[config.mk]
export PLATFORM = asap7
export DESIGN_NAME = mem_module_buffer
export DESIGN_NICKNAME = d
export VERILOG_FILES = /design/src/rtl/mem_module_buffer_pkg.sv /design/src/rtl/mem_module_buffer_kernel_image_store.sv /design/src/rtl/mem_module_buffer.sv
export SDC_FILE = /design/constraint.sdc
export NUM_CORES = 1
export LEC_CHECK = 0
export BUFFER_PORTS_ARGS = -buffer_cell BUFx2_ASAP7_75t_R
export CAP_MARGIN = 20
export CORE_MARGIN = 0.75
export CORE_UTILIZATION = 50
export CORNER = BC
export CTS_CLUSTER_DIAMETER = 8
export DETAILED_ROUTE_END_ITERATION = 10
export PLACE_DENSITY = 0.74
export SYNTH_ARGS = -nofsm -noshare
export SYNTH_HDL_FRONTEND = slang
export SYNTH_SLANG_ARGS = --single-unit
[constraint.sdc]
# times in ps, capacitances in fF
create_clock -name clk -period 210 [get_ports clk]
set_input_delay 42 -clock clk [delete_from_list [all_inputs] [get_ports clk]]
set_output_delay 42 -clock clk [all_outputs]
set_load 1 [all_outputs]
[src/rtl/mem_module_buffer_pkg.sv]
// Shared types and default geometry for the inter-layer feature-map buffer.
package mem_module_buffer_pkg;

    localparam int DEF_NUMBER_OF_K          = 4;
    localparam int DEF_BIT_SIZE             = 32;
    localparam int DEF_PROCESSING_ELEMENTS  = 2;
    localparam int DEF_IMAGE_WIDTH          = 2;

    localparam int PIXELS = DEF_IMAGE_WIDTH * DEF_IMAGE_WIDTH;
    localparam int TOTAL  = DEF_NUMBER_OF_K * PIXELS;
    localparam int GROUPS = DEF_NUMBER_OF_K / DEF_PROCESSING_ELEMENTS;

    typedef logic [DEF_BIT_SIZE-1:0] pixel_t;

    typedef enum logic {
        ST_LOAD = 1'b0,
        ST_DUMP = 1'b1
    } state_t;

    function automatic int index_width(input int depth);
        return (depth > 1) ? $clog2(depth) : 1;
    endfunction

endpackage

[src/rtl/mem_module_buffer_kernel_image_store.sv]
// One kernel's output image: a raster-order write counter and a PIXELS-deep
// register array, exposed in full so the top level can mux any word out.
module kernel_image_store
    import mem_module_buffer_pkg::*;
#(
    parameter int BitSize = 32,
    parameter int Pixels  = 4
) (
    input  logic                            clk,
    input  logic                            res_n,
    input  logic                            wr_en,
    input  logic                            clear,
    input  logic [BitSize-1:0]              wr_data,
    output logic                            full,
    output logic                            last_write,
    output logic [Pixels-1:0][BitSize-1:0]  image
);

    localparam int WW = $clog2(Pixels + 1);
    localparam int AW = index_width(Pixels);

    logic [WW-1:0] wcnt;
    logic          accept;

    assign full       = (wcnt == WW'(Pixels));
    assign accept     = wr_en && !full;
    assign last_write = accept && (wcnt == WW'(Pixels - 1));

    always_ff @(posedge clk or negedge res_n) begin
        if (!res_n) begin
            wcnt <= '0;
        end else if (clear) begin
            wcnt <= '0;
        end else if (accept) begin
            wcnt <= wcnt + WW'(1);
        end
    end

    // Storage carries no reset; contents are only read after a full load.
    always_ff @(posedge clk) begin
        if (accept) begin
            image[wcnt[AW-1:0]] <= wr_data;
        end
    end

endmodule

[src/rtl/mem_module_buffer.sv]
// Collects NumberOfK kernel images from time-multiplexed PE lanes, then streams
// every stored pixel out serially (kernel-major, raster order) and re-arms.
module mem_module_buffer
    import mem_module_buffer_pkg::*;
#(
    parameter int NumberOfK          = 4,
    parameter int BitSize            = 32,
    parameter int ProcessingElements = 2,
    parameter int ImageWidth         = 2
) (
    input  logic                                        clk,
    input  logic                                        res_n,
    input  logic [NumberOfK-1:0]                        in_valid,
    input  logic [ProcessingElements-1:0][BitSize-1:0]  in_data,
    output logic [BitSize-1:0]                          out_data,
    output logic                                        out_valid,
    output logic                                        image_done,
    output state_t                                      state_dbg
);

    localparam int PIX = ImageWidth * ImageWidth;
    localparam int TOT = NumberOfK * PIX;
    localparam int RW  = index_width(TOT);

    // Handshake: out_valid qualifies out_data for exactly one cycle; there is
    // no ready, the consumer must take every word. in_valid bits are plain
    // strobes with no back-pressure and are ignored outside LOAD.

    state_t                                  state;
    logic [RW-1:0]                           rcnt;
    logic [NumberOfK-1:0]                    full;
    logic [NumberOfK-1:0]                    last_write;
    logic [NumberOfK-1:0][PIX-1:0][BitSize-1:0] images;
    logic [TOT-1:0][BitSize-1:0]             flat;
    logic                                    load_en;
    logic                                    load_done;
    logic                                    dump_last;

    assign load_en   = (state == ST_LOAD);
    assign load_done = load_en && (&(full | last_write));
    assign dump_last = (state == ST_DUMP) && (rcnt == RW'(TOT - 1));
    assign flat      = images;
    assign state_dbg = state;

    for (genvar k = 0; k < NumberOfK; k++) begin : g_store
        kernel_image_store #(
            .BitSize (BitSize),
            .Pixels  (PIX)
        ) u_store (
            .clk        (clk),
            .res_n      (res_n),
            .wr_en      (load_en && in_valid[k]),
            .clear      (dump_last),
            .wr_data    (in_data[k % ProcessingElements]),
            .full       (full[k]),
            .last_write (last_write[k]),
            .image      (images[k])
        );
    end

    always_ff @(posedge clk or negedge res_n) begin
        if (!res_n) begin
            state      <= ST_LOAD;
            rcnt       <= '0;
            out_data   <= '0;
            out_valid  <= 1'b0;
            image_done <= 1'b0;
        end else begin
            out_valid  <= 1'b0;
            image_done <= 1'b0;
            case (state)
                ST_LOAD: begin
                    if (load_done) begin
                        state <= ST_DUMP;
                        rcnt  <= '0;
                    end
                end
                ST_DUMP: begin
                    out_data  <= flat[rcnt];
                    out_valid <= 1'b1;
                    rcnt      <= rcnt + RW'(1);
                    // The store counters clear on this same edge via dump_last.
                    if (dump_last) begin
                        image_done <= 1'b1;
                        rcnt       <= '0;
                        state      <= ST_LOAD;
                    end
                end
                default: state <= ST_LOAD;
            endcase
        end
    end

endmodule

Word level (Yosys, flattened, before mapping) --
Cells that the tools add are included.
Word-level totals: bits in registers 563, output and inout bits 35
Operators by class: equality and inequality tests 10, reductions and logical operators 27, bitwise gates (word level) 2, add/sub/neg operators 5, mux-type cells 31, order comparisons 9
Operators with widths (count):
- $bwmux W128 | 4
- $demux W32 S2 | 4
- $mux W32 | 5
- $bmux W32 S4 | 1
- $mux W3 | 8
- $logic_and A1 B1 Y1 | 18
- $add A3 B1 Y3 const B | 4
- $eq A3 B2 Y1 const B | 4
- $eq A3 B3 Y1 const B | 4
- $lt A2 B3 Y1 const B | 4
- $ge A2 B1 Y1 const B | 4
- $mux W4 | 2
- $pmux W4 S2 | 1
- $reduce_bool A2 Y1 | 4
- $lt A4 B5 Y1 const B | 1
- $mux W1 | 5
- $add A4 B1 Y4 const B | 1
- $eq A4 B4 Y1 const B | 1
- $logic_not A1 Y1 | 4
- $or A4 B4 Y4 | 1
- $reduce_and A4 Y1 | 1
- $ne A2 B1 Y1 const B | 1
- $pmux W1 S2 | 1
- $not A1 Y1 | 1

Logic depth before layout (Yosys ltp) --
Gate-level depths: netlist of the first run.
depth after elaboration 9, depth in mapped cells 8

Modules after synthesis --
A second synthesis of the first run with hierarchy kept.
Unflattened totals: cells, all modules 3347, area total of the unflattened synthesis 405.149 um^2
Modules (own cells, without submodules):
- kernel_image_store | area an instance 74.431 um^2, seq. area each 38.462 um^2, times used 4, cells an instance 579
- mem_module_buffer | area an instance 107.425 um^2, seq. area each 14.784 um^2, times used 1, cells an instance 1031

Worst setup path after synthesis of the first run --
No wires, ideal clock.
path type register to register, start register rcnt[2], end register out_data[28], data arrival time 172.1 ps, buffers on the path 2, period minus slack after synthesis 186.8 ps, stages on the path, launching flop included 7, path slack 23.2 ps, setup time 14.8 ps, cells stage by stage DFFASRHQNx1 > INVx1 > BUFx2 > BUFx2 > AO221x1 > OAI22x1 > OA211x2
On the way: word-level cells in the longest chain between the ends 2
Ends and longest elaborated chain:
- from (decl) | RTL line mem_module_buffer.sv:30 | logic [RW-1:0] rcnt;
- from (signal assigned) | RTL line mem_module_buffer.sv:81 | rcnt <= rcnt + RW'(1);
- $bmux W32 S4 | RTL line mem_module_buffer.sv:79 | out_data <= flat[rcnt];
- $mux W32 (implied by the code) | RTL line mem_module_buffer.sv:79
- to (signal assigned) | RTL line mem_module_buffer.sv:79
- to (decl) | RTL line mem_module_buffer.sv:15 | output logic [BitSize-1:0] out_data,
No other way between the ends. The select of a mux whose other input is x is not followed. A chain may end at the register's enable or synchronous reset.

Worst setup path after layout of the first run --
start register rcnt[1], end register out_data[4]
Same word-level chain as after synthesis.

==> results of run 1 <==
[metal layers]
metal | part of all wire | vias to the layer above | wire, microns | GRT usage
M1 | - | 9240 | - | -
M2 | 0.39 | 13600 | 3260 | 0.314
M3 | 0.45 | 1722 | 3750 | 0.221
M4 | 0.14 | 173 | 1160 | 0.0404
M5 | 0.020 | 0 | 163 | 0.0173
M6 | 0 | 0 | 0 | 0
M7 | 0 | - | 0 | 0
[where the power goes]
part	internal, mW	leakage [nW]	total, mW	switching, mW
clock	1.77	14.5	3.39	1.62
sequential	7.72	84.8	9.22	1.50
combinational	4.86	147	8.92	4.06
[synth_stat cells (all sizes together) (33+ instances only)]
| master | number | share of area |
|---|---|---|
| INV | 84 | 0.010 |
| NAND2 | 111 | 0.027 |
| NOR2 | 473 | 0.11 |
| AO21 | 495 | 0.12 |
| OR2 | 33 | 0.0080 |
| DFFHQN | 512 | 0.41 |
| OA211 | 60 | 0.019 |
| AND2 | 86 | 0.021 |
| AO221 | 65 | 0.026 |
| OA21 | 167 | 0.047 |
| BUF | 215 | 0.049 |
| DFFASRHQN | 51 | 0.054 |
| AND3 | 33 | 0.0080 |
[logic make-up (layout without fill, tap and decap cells)]
group	after synthesis	after routing	share of synthesized area
and+or+nand+nor	766	766	0.187
DFF	563	563	0.468
AOI/OAI and AO/OA	952	952	0.283
xor gates and xnor gates	4	4	0.00178
buffers and inverters	299	470	0.0599
other	1	51	0.000121
[worst max path at each step]
stage               depth (start not counted)           end
floorplan                                   6  out_data[28]
global placement                            7   out_data[6]
detailed placement                          7   out_data[2]
CTS                                         5     state_dbg
global route                                7  out_data[12]
finish                                      7   out_data[4]
[layout make-up]
cell class                 instances  share of cell area
tap                              248              0.0180
clock inverter                    18             0.00938
inverter                          84             0.00967
timing repair buffer             323              0.0784
multi-input combinational       1722               0.427
sequential                       563               0.420
clock buffer                      45              0.0315
tie                               51             0.00556
[through the flow]
stage          total power, mW  setup TNS, ps  instances  hold slack [ps]
2_1_floorplan             16.7              0       2635             25.1
3_3_place_gp              17.8              0       2914             44.2
3_5_place_dp              17.9          -2.37       2914             44.1
4_1_cts                   21.3          -11.8       3048            0.762
5_1_grt                   22.1           -303       3054            0.793
6_report                  21.5           -116       3054             1.39
[state kept, by name, summed over array words and instances (netlist names)]
name and count:
g_store.u_store.image 512, out_data 32, g_store.u_store.wcnt 12, rcnt 4, image_done 1, out_valid 1, state_dbg 1
[critical path: stages (launching register included)]
cell	delay [ps]
DFFASRHQNx1	50
BUFx6f	23
BUFx12f	17
AND2x2	22
AO21x1	15
AO32x1	24
OA221x2	27
AOI211x1	10
[repair_timing]
action,4_1_cts,5_1_grt
hold endpoints to repair,523,0
pin swaps,1,7
setup buffers,5,3
setup endpoints to repair,22,74
gates resized for setup,19,50
gates cloned,0,4
hold buffers,66,0
==> flow_metrics.py, run 1 <==
metrics = {
    "critical_path": {
        "worst-setup-path-type": "reg2reg",
        "cp.arrival_ps": 269,
        "end_kind": "flip-flop",
        "rrSetupSlack_ps": -7,
        "r2r_end": "out_data[4]",
        "cp_max_fo": 21,
        "worst_ep_required_time_ps": 262,
        "timing.rr.start": "rcnt[1]",
        "reg2reg_depth": 7,
        "crit_path_start": "rcnt[1]",
        "worstSetupStartpointType": "flip-flop",
    },
    "synthesis": {
        "ys_warn_count": 1,
        "yosys_register_bits": 563,
        "syn_area_per_cell_sq_um": 0.139,
        "ys_types": 35,
        "yosysSeqAreaShare": 0.468,
        "synth_area_sq_um": 360,
        "syn_inst": 2585,
        "synthArstFlopShare": 0.0906,
        "synthFlopType": "DFFHQNx1",
    },
    "clock_tree": {
        "clkSlewWorstSetupHoldPaths_ps": 20,
        "cts_root_buffer": "BUFx8",
        "htreeDepth": 2,
        "cts_buffers": 36,
        "clk_latency_ps": 73,
        "cts_tree": "built",
        "cts_sinks": 563,
        "clock_path_buffers": 3,
    },
    "placement": {
        "placed_cell_area_sq_um": 376,
        "place.gp.congestion": 0.600,
        "port_buffers": 104,
        "place_ws_ps": -1.25,
        "hpwl_microns": 5850,
    },
    "sta": {
        "fin_worst_skew_ps": 8.87,
        "final_max_slew_viol_count": 0,
        "period_minus_slack_ps": 217,
        "setup_ws_ps": -7.35,
        "rsz0062_at_grt": "true",
        "post-route-period-util": 1.04,
        "setup_viol": 42,
        "fmax_mhz": 4600,
        "slew_headroom": 0.741,
        "tightest_slew_ps": 82.9,
        "hold_viol_final": 0,
    },
    "finish": {
        "design_area_sq_um": 401,
        "multi_input_area_sq_um": 171,
        "final_cell_mix": "512 x DFFHQNx1, 495 x AO21x1, 472 x NOR2x1, 171 x BUFx2, 167 x OA21x2",
        "n_antenna_cell": 0,
        "synthToLayoutAreaGrowth_pct": 11.3,
        "drive_above_1_share": 0.282,
        "seq_area_sq_um": 169,
        "utilization": 0.559,
        "layout_commonest_cell": "DFFHQNx1",
        "nFillCells": 3451,
        "finish.net_count": 2851,
    },
    "drt": {
        "via_per_inst": 8.11,
        "drt-pass1-iter-count": 6,
        "postRouteAntennaNets": 0,
        "vias": 24800,
        "wl_per_cell_microns": 2.73,
        "drt-initial-drc-count": 722,
        "drc": 0,
        "wirelength_microns": 8330,
    },
    "floorplanning": {
        "die_h_microns": 28.3,
        "core_sq_um": 717,
        "initial_core_util": 0.502,
        "io_pins": 105,
        "fp.dieArea_sq_um": 804,
        "die_w_microns": 28.3,
        "fp-row-count": 99,
    },
    "hold_path": {
        "hp-class": "in2async",
    },
    "global_routing": {
        "overflow": 0,
        "grt_pass1_wl_microns": 12300,
        "grt.total_usage": 0.120,
        "grt_max_degree": 44,
        "grt_pass1_vias": 21700,
    },
    "pwr": {
        "peakVddDrop_mv": 14.6,
        "power_leakage_nw": 247,
        "power_density_nw_per_um2": 53700,
    },
    "status": {
        "violations": "setup timing",
        "status": "finished with violations",
    },
    "job": {
        "max_cap_violations": 0,
    },
}
Power figures use the tool's default switching activity.
==> run 2: changes to the inputs <==
--- a/config.mk
+++ b/config.mk
@@ -12,7 +12,7 @@
 export CORNER = BC
 export CTS_CLUSTER_DIAMETER = 8
 export DETAILED_ROUTE_END_ITERATION = 10
-export PLACE_DENSITY = 0.74
+export PLACE_DENSITY = 0.76
 export SYNTH_ARGS = -nofsm -noshare
 export SYNTH_HDL_FRONTEND = slang
 export SYNTH_SLANG_ARGS = --single-unit
==> constraint.sdc (replaced) <==
# times in ps, capacitances in fF
create_clock -name clk -period 180 [get_ports clk]
set_input_delay 36 -clock clk [delete_from_list [all_inputs] [get_ports clk]]
set_output_delay 36 -clock clk [all_outputs]
set_load 1 [all_outputs]
==> flow_metrics.py, run 2 (synthesized netlist as in run 1, its figures left out) <==
metrics = {
    "status": {
        "status": "finished with violations",
        "violations": "setup timing",
    },
    "sta": {
        "setup_viol": 524,
        "tightest_slew_ps": 83.9,
        "slew_headroom": 0.738,
        "final_max_slew_viol_count": 0,
        "hold_viol_final": 0,
        "rsz0062_at_grt": "true",
        "setup_ws_ps": -39.2,
        "fin_worst_skew_ps": 8.47,
        "period_minus_slack_ps": 219,
        "fmax_mhz": 4560,
        "post-route-period-util": 1.22,
    },
    "drt": {
        "vias": 27500,
        "postRouteAntennaNets": 0,
        "drt-initial-drc-count": 834,
        "via_per_inst": 8.33,
        "wl_per_cell_microns": 3.03,
        "drt-pass1-iter-count": 4,
        "wirelength_microns": 10000,
        "drc": 0,
    },
    "floorplanning": {
        "die_w_microns": 28.3,
        "initial_core_util": 0.502,
        "fp-row-count": 99,
        "io_pins": 105,
        "core_sq_um": 717,
        "die_h_microns": 28.3,
        "fp.dieArea_sq_um": 804,
    },
    "critical_path": {
        "cp_max_fo": 15,
        "worst_ep_required_time_ps": 233,
        "cp.arrival_ps": 272,
        "worst-setup-path-type": "reg2reg",
        "cp_cell_sequence": "BUFx6f, BUFx12f, AND2x4, AO21x1, AO32x1, OA221x2, AOI211x1",
        "critical-path-max-stage-delay_ps": 52,
        "worstSetupStartpointType": "flip-flop",
        "crit_buf_inv": 2,
        "cpMaxStageDelayCell": "DFFASRHQNx1",
        "end_kind": "flip-flop",
        "crit_family": "compound AO/OA/AOI/OAI gates",
    },
    "clock_tree": {
        "clk_latency_ps": 72,
        "cts_buffers": 34,
        "cts_sinks": 563,
        "cts_tree": "built",
        "cts_root_buffer": "BUFx8",
        "clock_path_buffers": 3,
        "clkSlewWorstSetupHoldPaths_ps": 15,
        "htreeDepth": 2,
    },
    "pwr": {
        "peakVddDrop_mv": 17.6,
        "power_leakage_nw": 307,
        "power_density_nw_per_um2": 62000,
    },
    "finish": {
        "design_area_sq_um": 452,
        "final_cell_mix": "512 x DFFHQNx1, 495 x AO21x1, 251 x BUFx2, 244 x NOR2x1, 229 x NOR2x2",
        "n_antenna_cell": 0,
        "layout_commonest_cell": "DFFHQNx1",
        "largest_reg_flops": 512,
        "synthToLayoutAreaGrowth_pct": 25.5,
        "finish.net_count": 3101,
        "fin_cells": 3304,
        "drive_above_1_share": 0.432,
    },
    "global_routing": {
        "grt_pass1_vias": 23100,
        "grt_max_degree": 41,
        "overflow": 0,
        "grt_pass1_wl_microns": 13500,
        "grt.total_usage": 0.133,
    },
    "placement": {
        "placed_cell_area_sq_um": 382,
        "place.gp.congestion": 0.602,
        "port_buffers": 104,
        "hpwl_microns": 6150,
        "place_ws_ps": -29.4,
        "dp_cells": 2956,
    },
    "job": {
        "max_cap_violations": 0,
    },
    "hold_path": {
        "hp-class": "in2reg",
    },
}
[run 2: timing repair]
action	in CTS	in global routing
setup buffers	18	30
cloned	28	64
pin swaps	15	19
hold buffers	149	4
hold endpoints to repair	527	5
resized for setup	133	491
setup endpoints to repair	113	534
[run 2: per-layer routing]
| metal | vias up | wire, microns | global-route usage |
|---|---|---|---|
| M6 | 0 | 1 | 0 |
| M5 | 2 | 221 | 0.0185 |
| M4 | 196 | 1600 | 0.0432 |
| M7 | - | 0 | 0 |
| M2 | 15200 | 3420 | 0.341 |
| M1 | 9754 | - | - |
| M3 | 2430 | 4780 | 0.251 |
[run 2: area by class of cell]
class | count | area [sq um]
clock buffer | 43 | 12.3
fill | 3063 | 265
multi-input combinational | 1728 | 189
timing repair buffer | 569 | 66.3
clock inverter | 18 | 2.60
sequential | 563 | 169
inverter | 84 | 4.01
tap | 248 | 7.23
tie | 51 | 2.23
[run 2: path summary, 6_finish.rpt]
check / to / slack [ps] / depth (start not counted) / start
max: out_data[5] / -39 / 7 / rcnt[1]
min: g_store[3].u_store.image[22] / 3 / 3 / in_data[54]
max reg2reg: out_data[5] / -39 / 7 / rcnt[1]
min reg2reg: g_store[1].u_store.image[97] / 45 / 2 / g_store[1].u_store.image[97]
max in group asynchronous: out_valid / 140 / 4 / res_n
min in group asynchronous: out_data[22] / 4 / 4 / res_n
[run 2: stage by stage]
stage               power [mW]  hold WS (ps)  utilization  setup TNS, ps
CTS                       25.7        0.0646        0.581          -4486
global placement          21.1          44.1        0.532           -940
global route              28.6       -0.0743        0.631          -9764
detailed placement        21.2          43.9        0.532          -1080
floorplan                 19.5          19.1            -          -35.1
finish                    28.0          2.58        0.631          -7227
[run 2: tightest hold or removal path, stage by stage]
cell and delay [ps]:
BUFx2 11, BUFx2 20, AO21x1 19
[run 2: report_power, final]
group	switching (mW)	internal [mW]
clock network	1.87	2.00
registers	2.21	9.01
logic	5.65	7.30
==> run 3: changes to the inputs <==
--- a/config.mk
+++ b/config.mk
@@ -12,7 +12,7 @@
 export CORNER = BC
 export CTS_CLUSTER_DIAMETER = 8
 export DETAILED_ROUTE_END_ITERATION = 10
-export PLACE_DENSITY = 0.76
+export PLACE_DENSITY = 0.71
 export SYNTH_ARGS = -nofsm -noshare
 export SYNTH_HDL_FRONTEND = slang
 export SYNTH_SLANG_ARGS = --single-unit
==> flow_metrics.py, run 3 (synthesized netlist as in run 1, its figures left out) <==
metrics = {
    "drt": {
        "drt-m2-wl_microns": 3590,
        "wl_m4_microns": 1430,
        "via_per_inst": 8.11,
        "wl_per_cell_microns": 2.89,
        "wl_m3_microns": 4240,
        "vias": 26600,
        "wirelength_microns": 9470,
        "drt-pass1-iter-count": 4,
        "postRouteAntennaNets": 0,
        "drc": 0,
        "drt-initial-drc-count": 701,
    },
    "pwr": {
        "totalPowerFinal_mw": 27.5,
        "power_density_nw_per_um2": 61900,
        "peakVddDrop_mv": 19.3,
        "power_leakage_nw": 294,
    },
    "sta": {
        "whs_ps": 3.41,
        "period_minus_slack_ps": 230,
        "tightest_slew_ps": 105,
        "setup_ws_ps": -50.0,
        "fin_worst_skew_ps": 8.72,
        "final_max_slew_viol_count": 0,
        "fmax_mhz": 4350,
        "slew_headroom": 0.673,
        "rsz0062_at_grt": "true",
        "hold_viol_final": 0,
        "setup_viol": 517,
        "tns_ps": -8305,
        "post-route-period-util": 1.28,
    },
    "finish": {
        "drive_above_1_share": 0.396,
        "synthToLayoutAreaGrowth_pct": 23.4,
        "finish.net_count": 3072,
        "final_cell_mix": "512 x DFFHQNx1, 495 x AO21x1, 318 x NOR2x1, 242 x BUFx2, 167 x OA21x2",
        "layout_commonest_cell": "DFFHQNx1",
        "largest_reg_flops": 512,
        "n_antenna_cell": 0,
    },
    "critical_path": {
        "cp.arrival_ps": 284,
        "worst-setup-path-type": "reg2reg",
        "cp_max_fo": 35,
        "end_kind": "flip-flop",
        "rrSetupSlack_ps": -50,
        "worst_ep_required_time_ps": 234,
        "worstSetupStartpointType": "flip-flop",
    },
    "floorplanning": {
        "die_h_microns": 28.3,
        "die_w_microns": 28.3,
        "fp-row-count": 99,
        "initial_core_util": 0.502,
        "fp.dieArea_sq_um": 804,
        "io_pins": 105,
        "core_sq_um": 717,
    },
    "clock_tree": {
        "cts_tree": "built",
        "cts_root_buffer": "BUFx8",
        "clock_path_buffers": 3,
        "htreeDepth": 2,
        "cts_buffers": 35,
        "clkSlewWorstSetupHoldPaths_ps": 13,
        "cts_sinks": 563,
        "clk_latency_ps": 74,
    },
    "global_routing": {
        "grt_max_degree": 46,
        "grt_pass1_vias": 22700,
        "overflow": 0,
        "grt.total_usage": 0.132,
        "grt_pass1_wl_microns": 13300,
    },
    "placement": {
        "place_ws_ps": -27.3,
        "hpwl_microns": 6080,
        "port_buffers": 104,
        "place.gp.congestion": 0.598,
    },
    "status": {
        "status": "finished with violations",
        "violations": "setup timing",
    },
    "hold_path": {
        "hp-class": "in2reg",
    },
    "job": {
        "max_cap_violations": 0,
    },
}
[run 3: changes by cell type in the layout (fill, tap and decap cells not counted), sizes merged]
cell     before  now
BUF         612  585
CKINVDC       3   11
AND4         14   12
INV          99   93
AND5          4    3
[run 3: area by class of cell]
cell class,instances,area (sq um)
inverter,84,3.86
tap,248,7.23
fill,3244,273
multi-input combinational,1725,183
sequential,563,169
clock inverter,20,5.00
timing repair buffer,542,61.7
clock buffer,43,13.1
tie,51,2.23
[run 3: what timing repair did]
action | in CTS | in global routing
gates resized for setup | 147 | 303
hold buffers | 154 | 1
pin swaps | 13 | 22
hold endpoints to repair | 560 | 1
setup buffers | 25 | 30
cloned | 18 | 32
endpoints found under the setup margin | 106 | 553
[run 3: final timing paths]
check / start / end / depth (start not counted)
max: rcnt[1] / out_data[2] / 7
min: in_data[63] / g_store[3].u_store.image[31] / 3
max reg2reg: rcnt[1] / out_data[2] / 7
min reg2reg: g_store[2].u_store.image[126] / g_store[2].u_store.image[126] / 2
max in group asynchronous: res_n / out_data[8] / 5
min in group asynchronous: res_n / g_store[2].u_store.wcnt[0] / 5
[run 3: critical path, cell delays in order, from the launching register on]
cell	delay (ps)
DFFASRHQNx1	48
BUFx6f	23
BUFx12f	18
AND2x4	27
AO21x1	15
AO32x1	24
OA221x2	27
AOI211x1	10
[run 3: per-layer routing]
metal / part of all wire / track usage
M5: 0.021 / 0.0172
M4: 0.15 / 0.0479
M3: 0.45 / 0.239
M6: 0.0013 / 0
M2: 0.38 / 0.346
M7: 0 / 0
[run 3: power breakdown]
group	switching [mW]	internal (mW)
logic	5.32	6.95
clock network	2.01	2.21
registers	2.03	9.01
total	9.36	18.2
[run 3: per-stage QoR]
| stage | utilization | instances | cell area, sq um |
|---|---|---|---|
| global placement | 0.534 | 2965 | 383 |
| global route | 0.620 | 3276 | 445 |
| floorplan | - | 2635 | 363 |
| CTS | 0.589 | 3224 | 423 |
| finish | 0.620 | 3276 | 445 |
| detailed placement | 0.534 | 2965 | 383 |
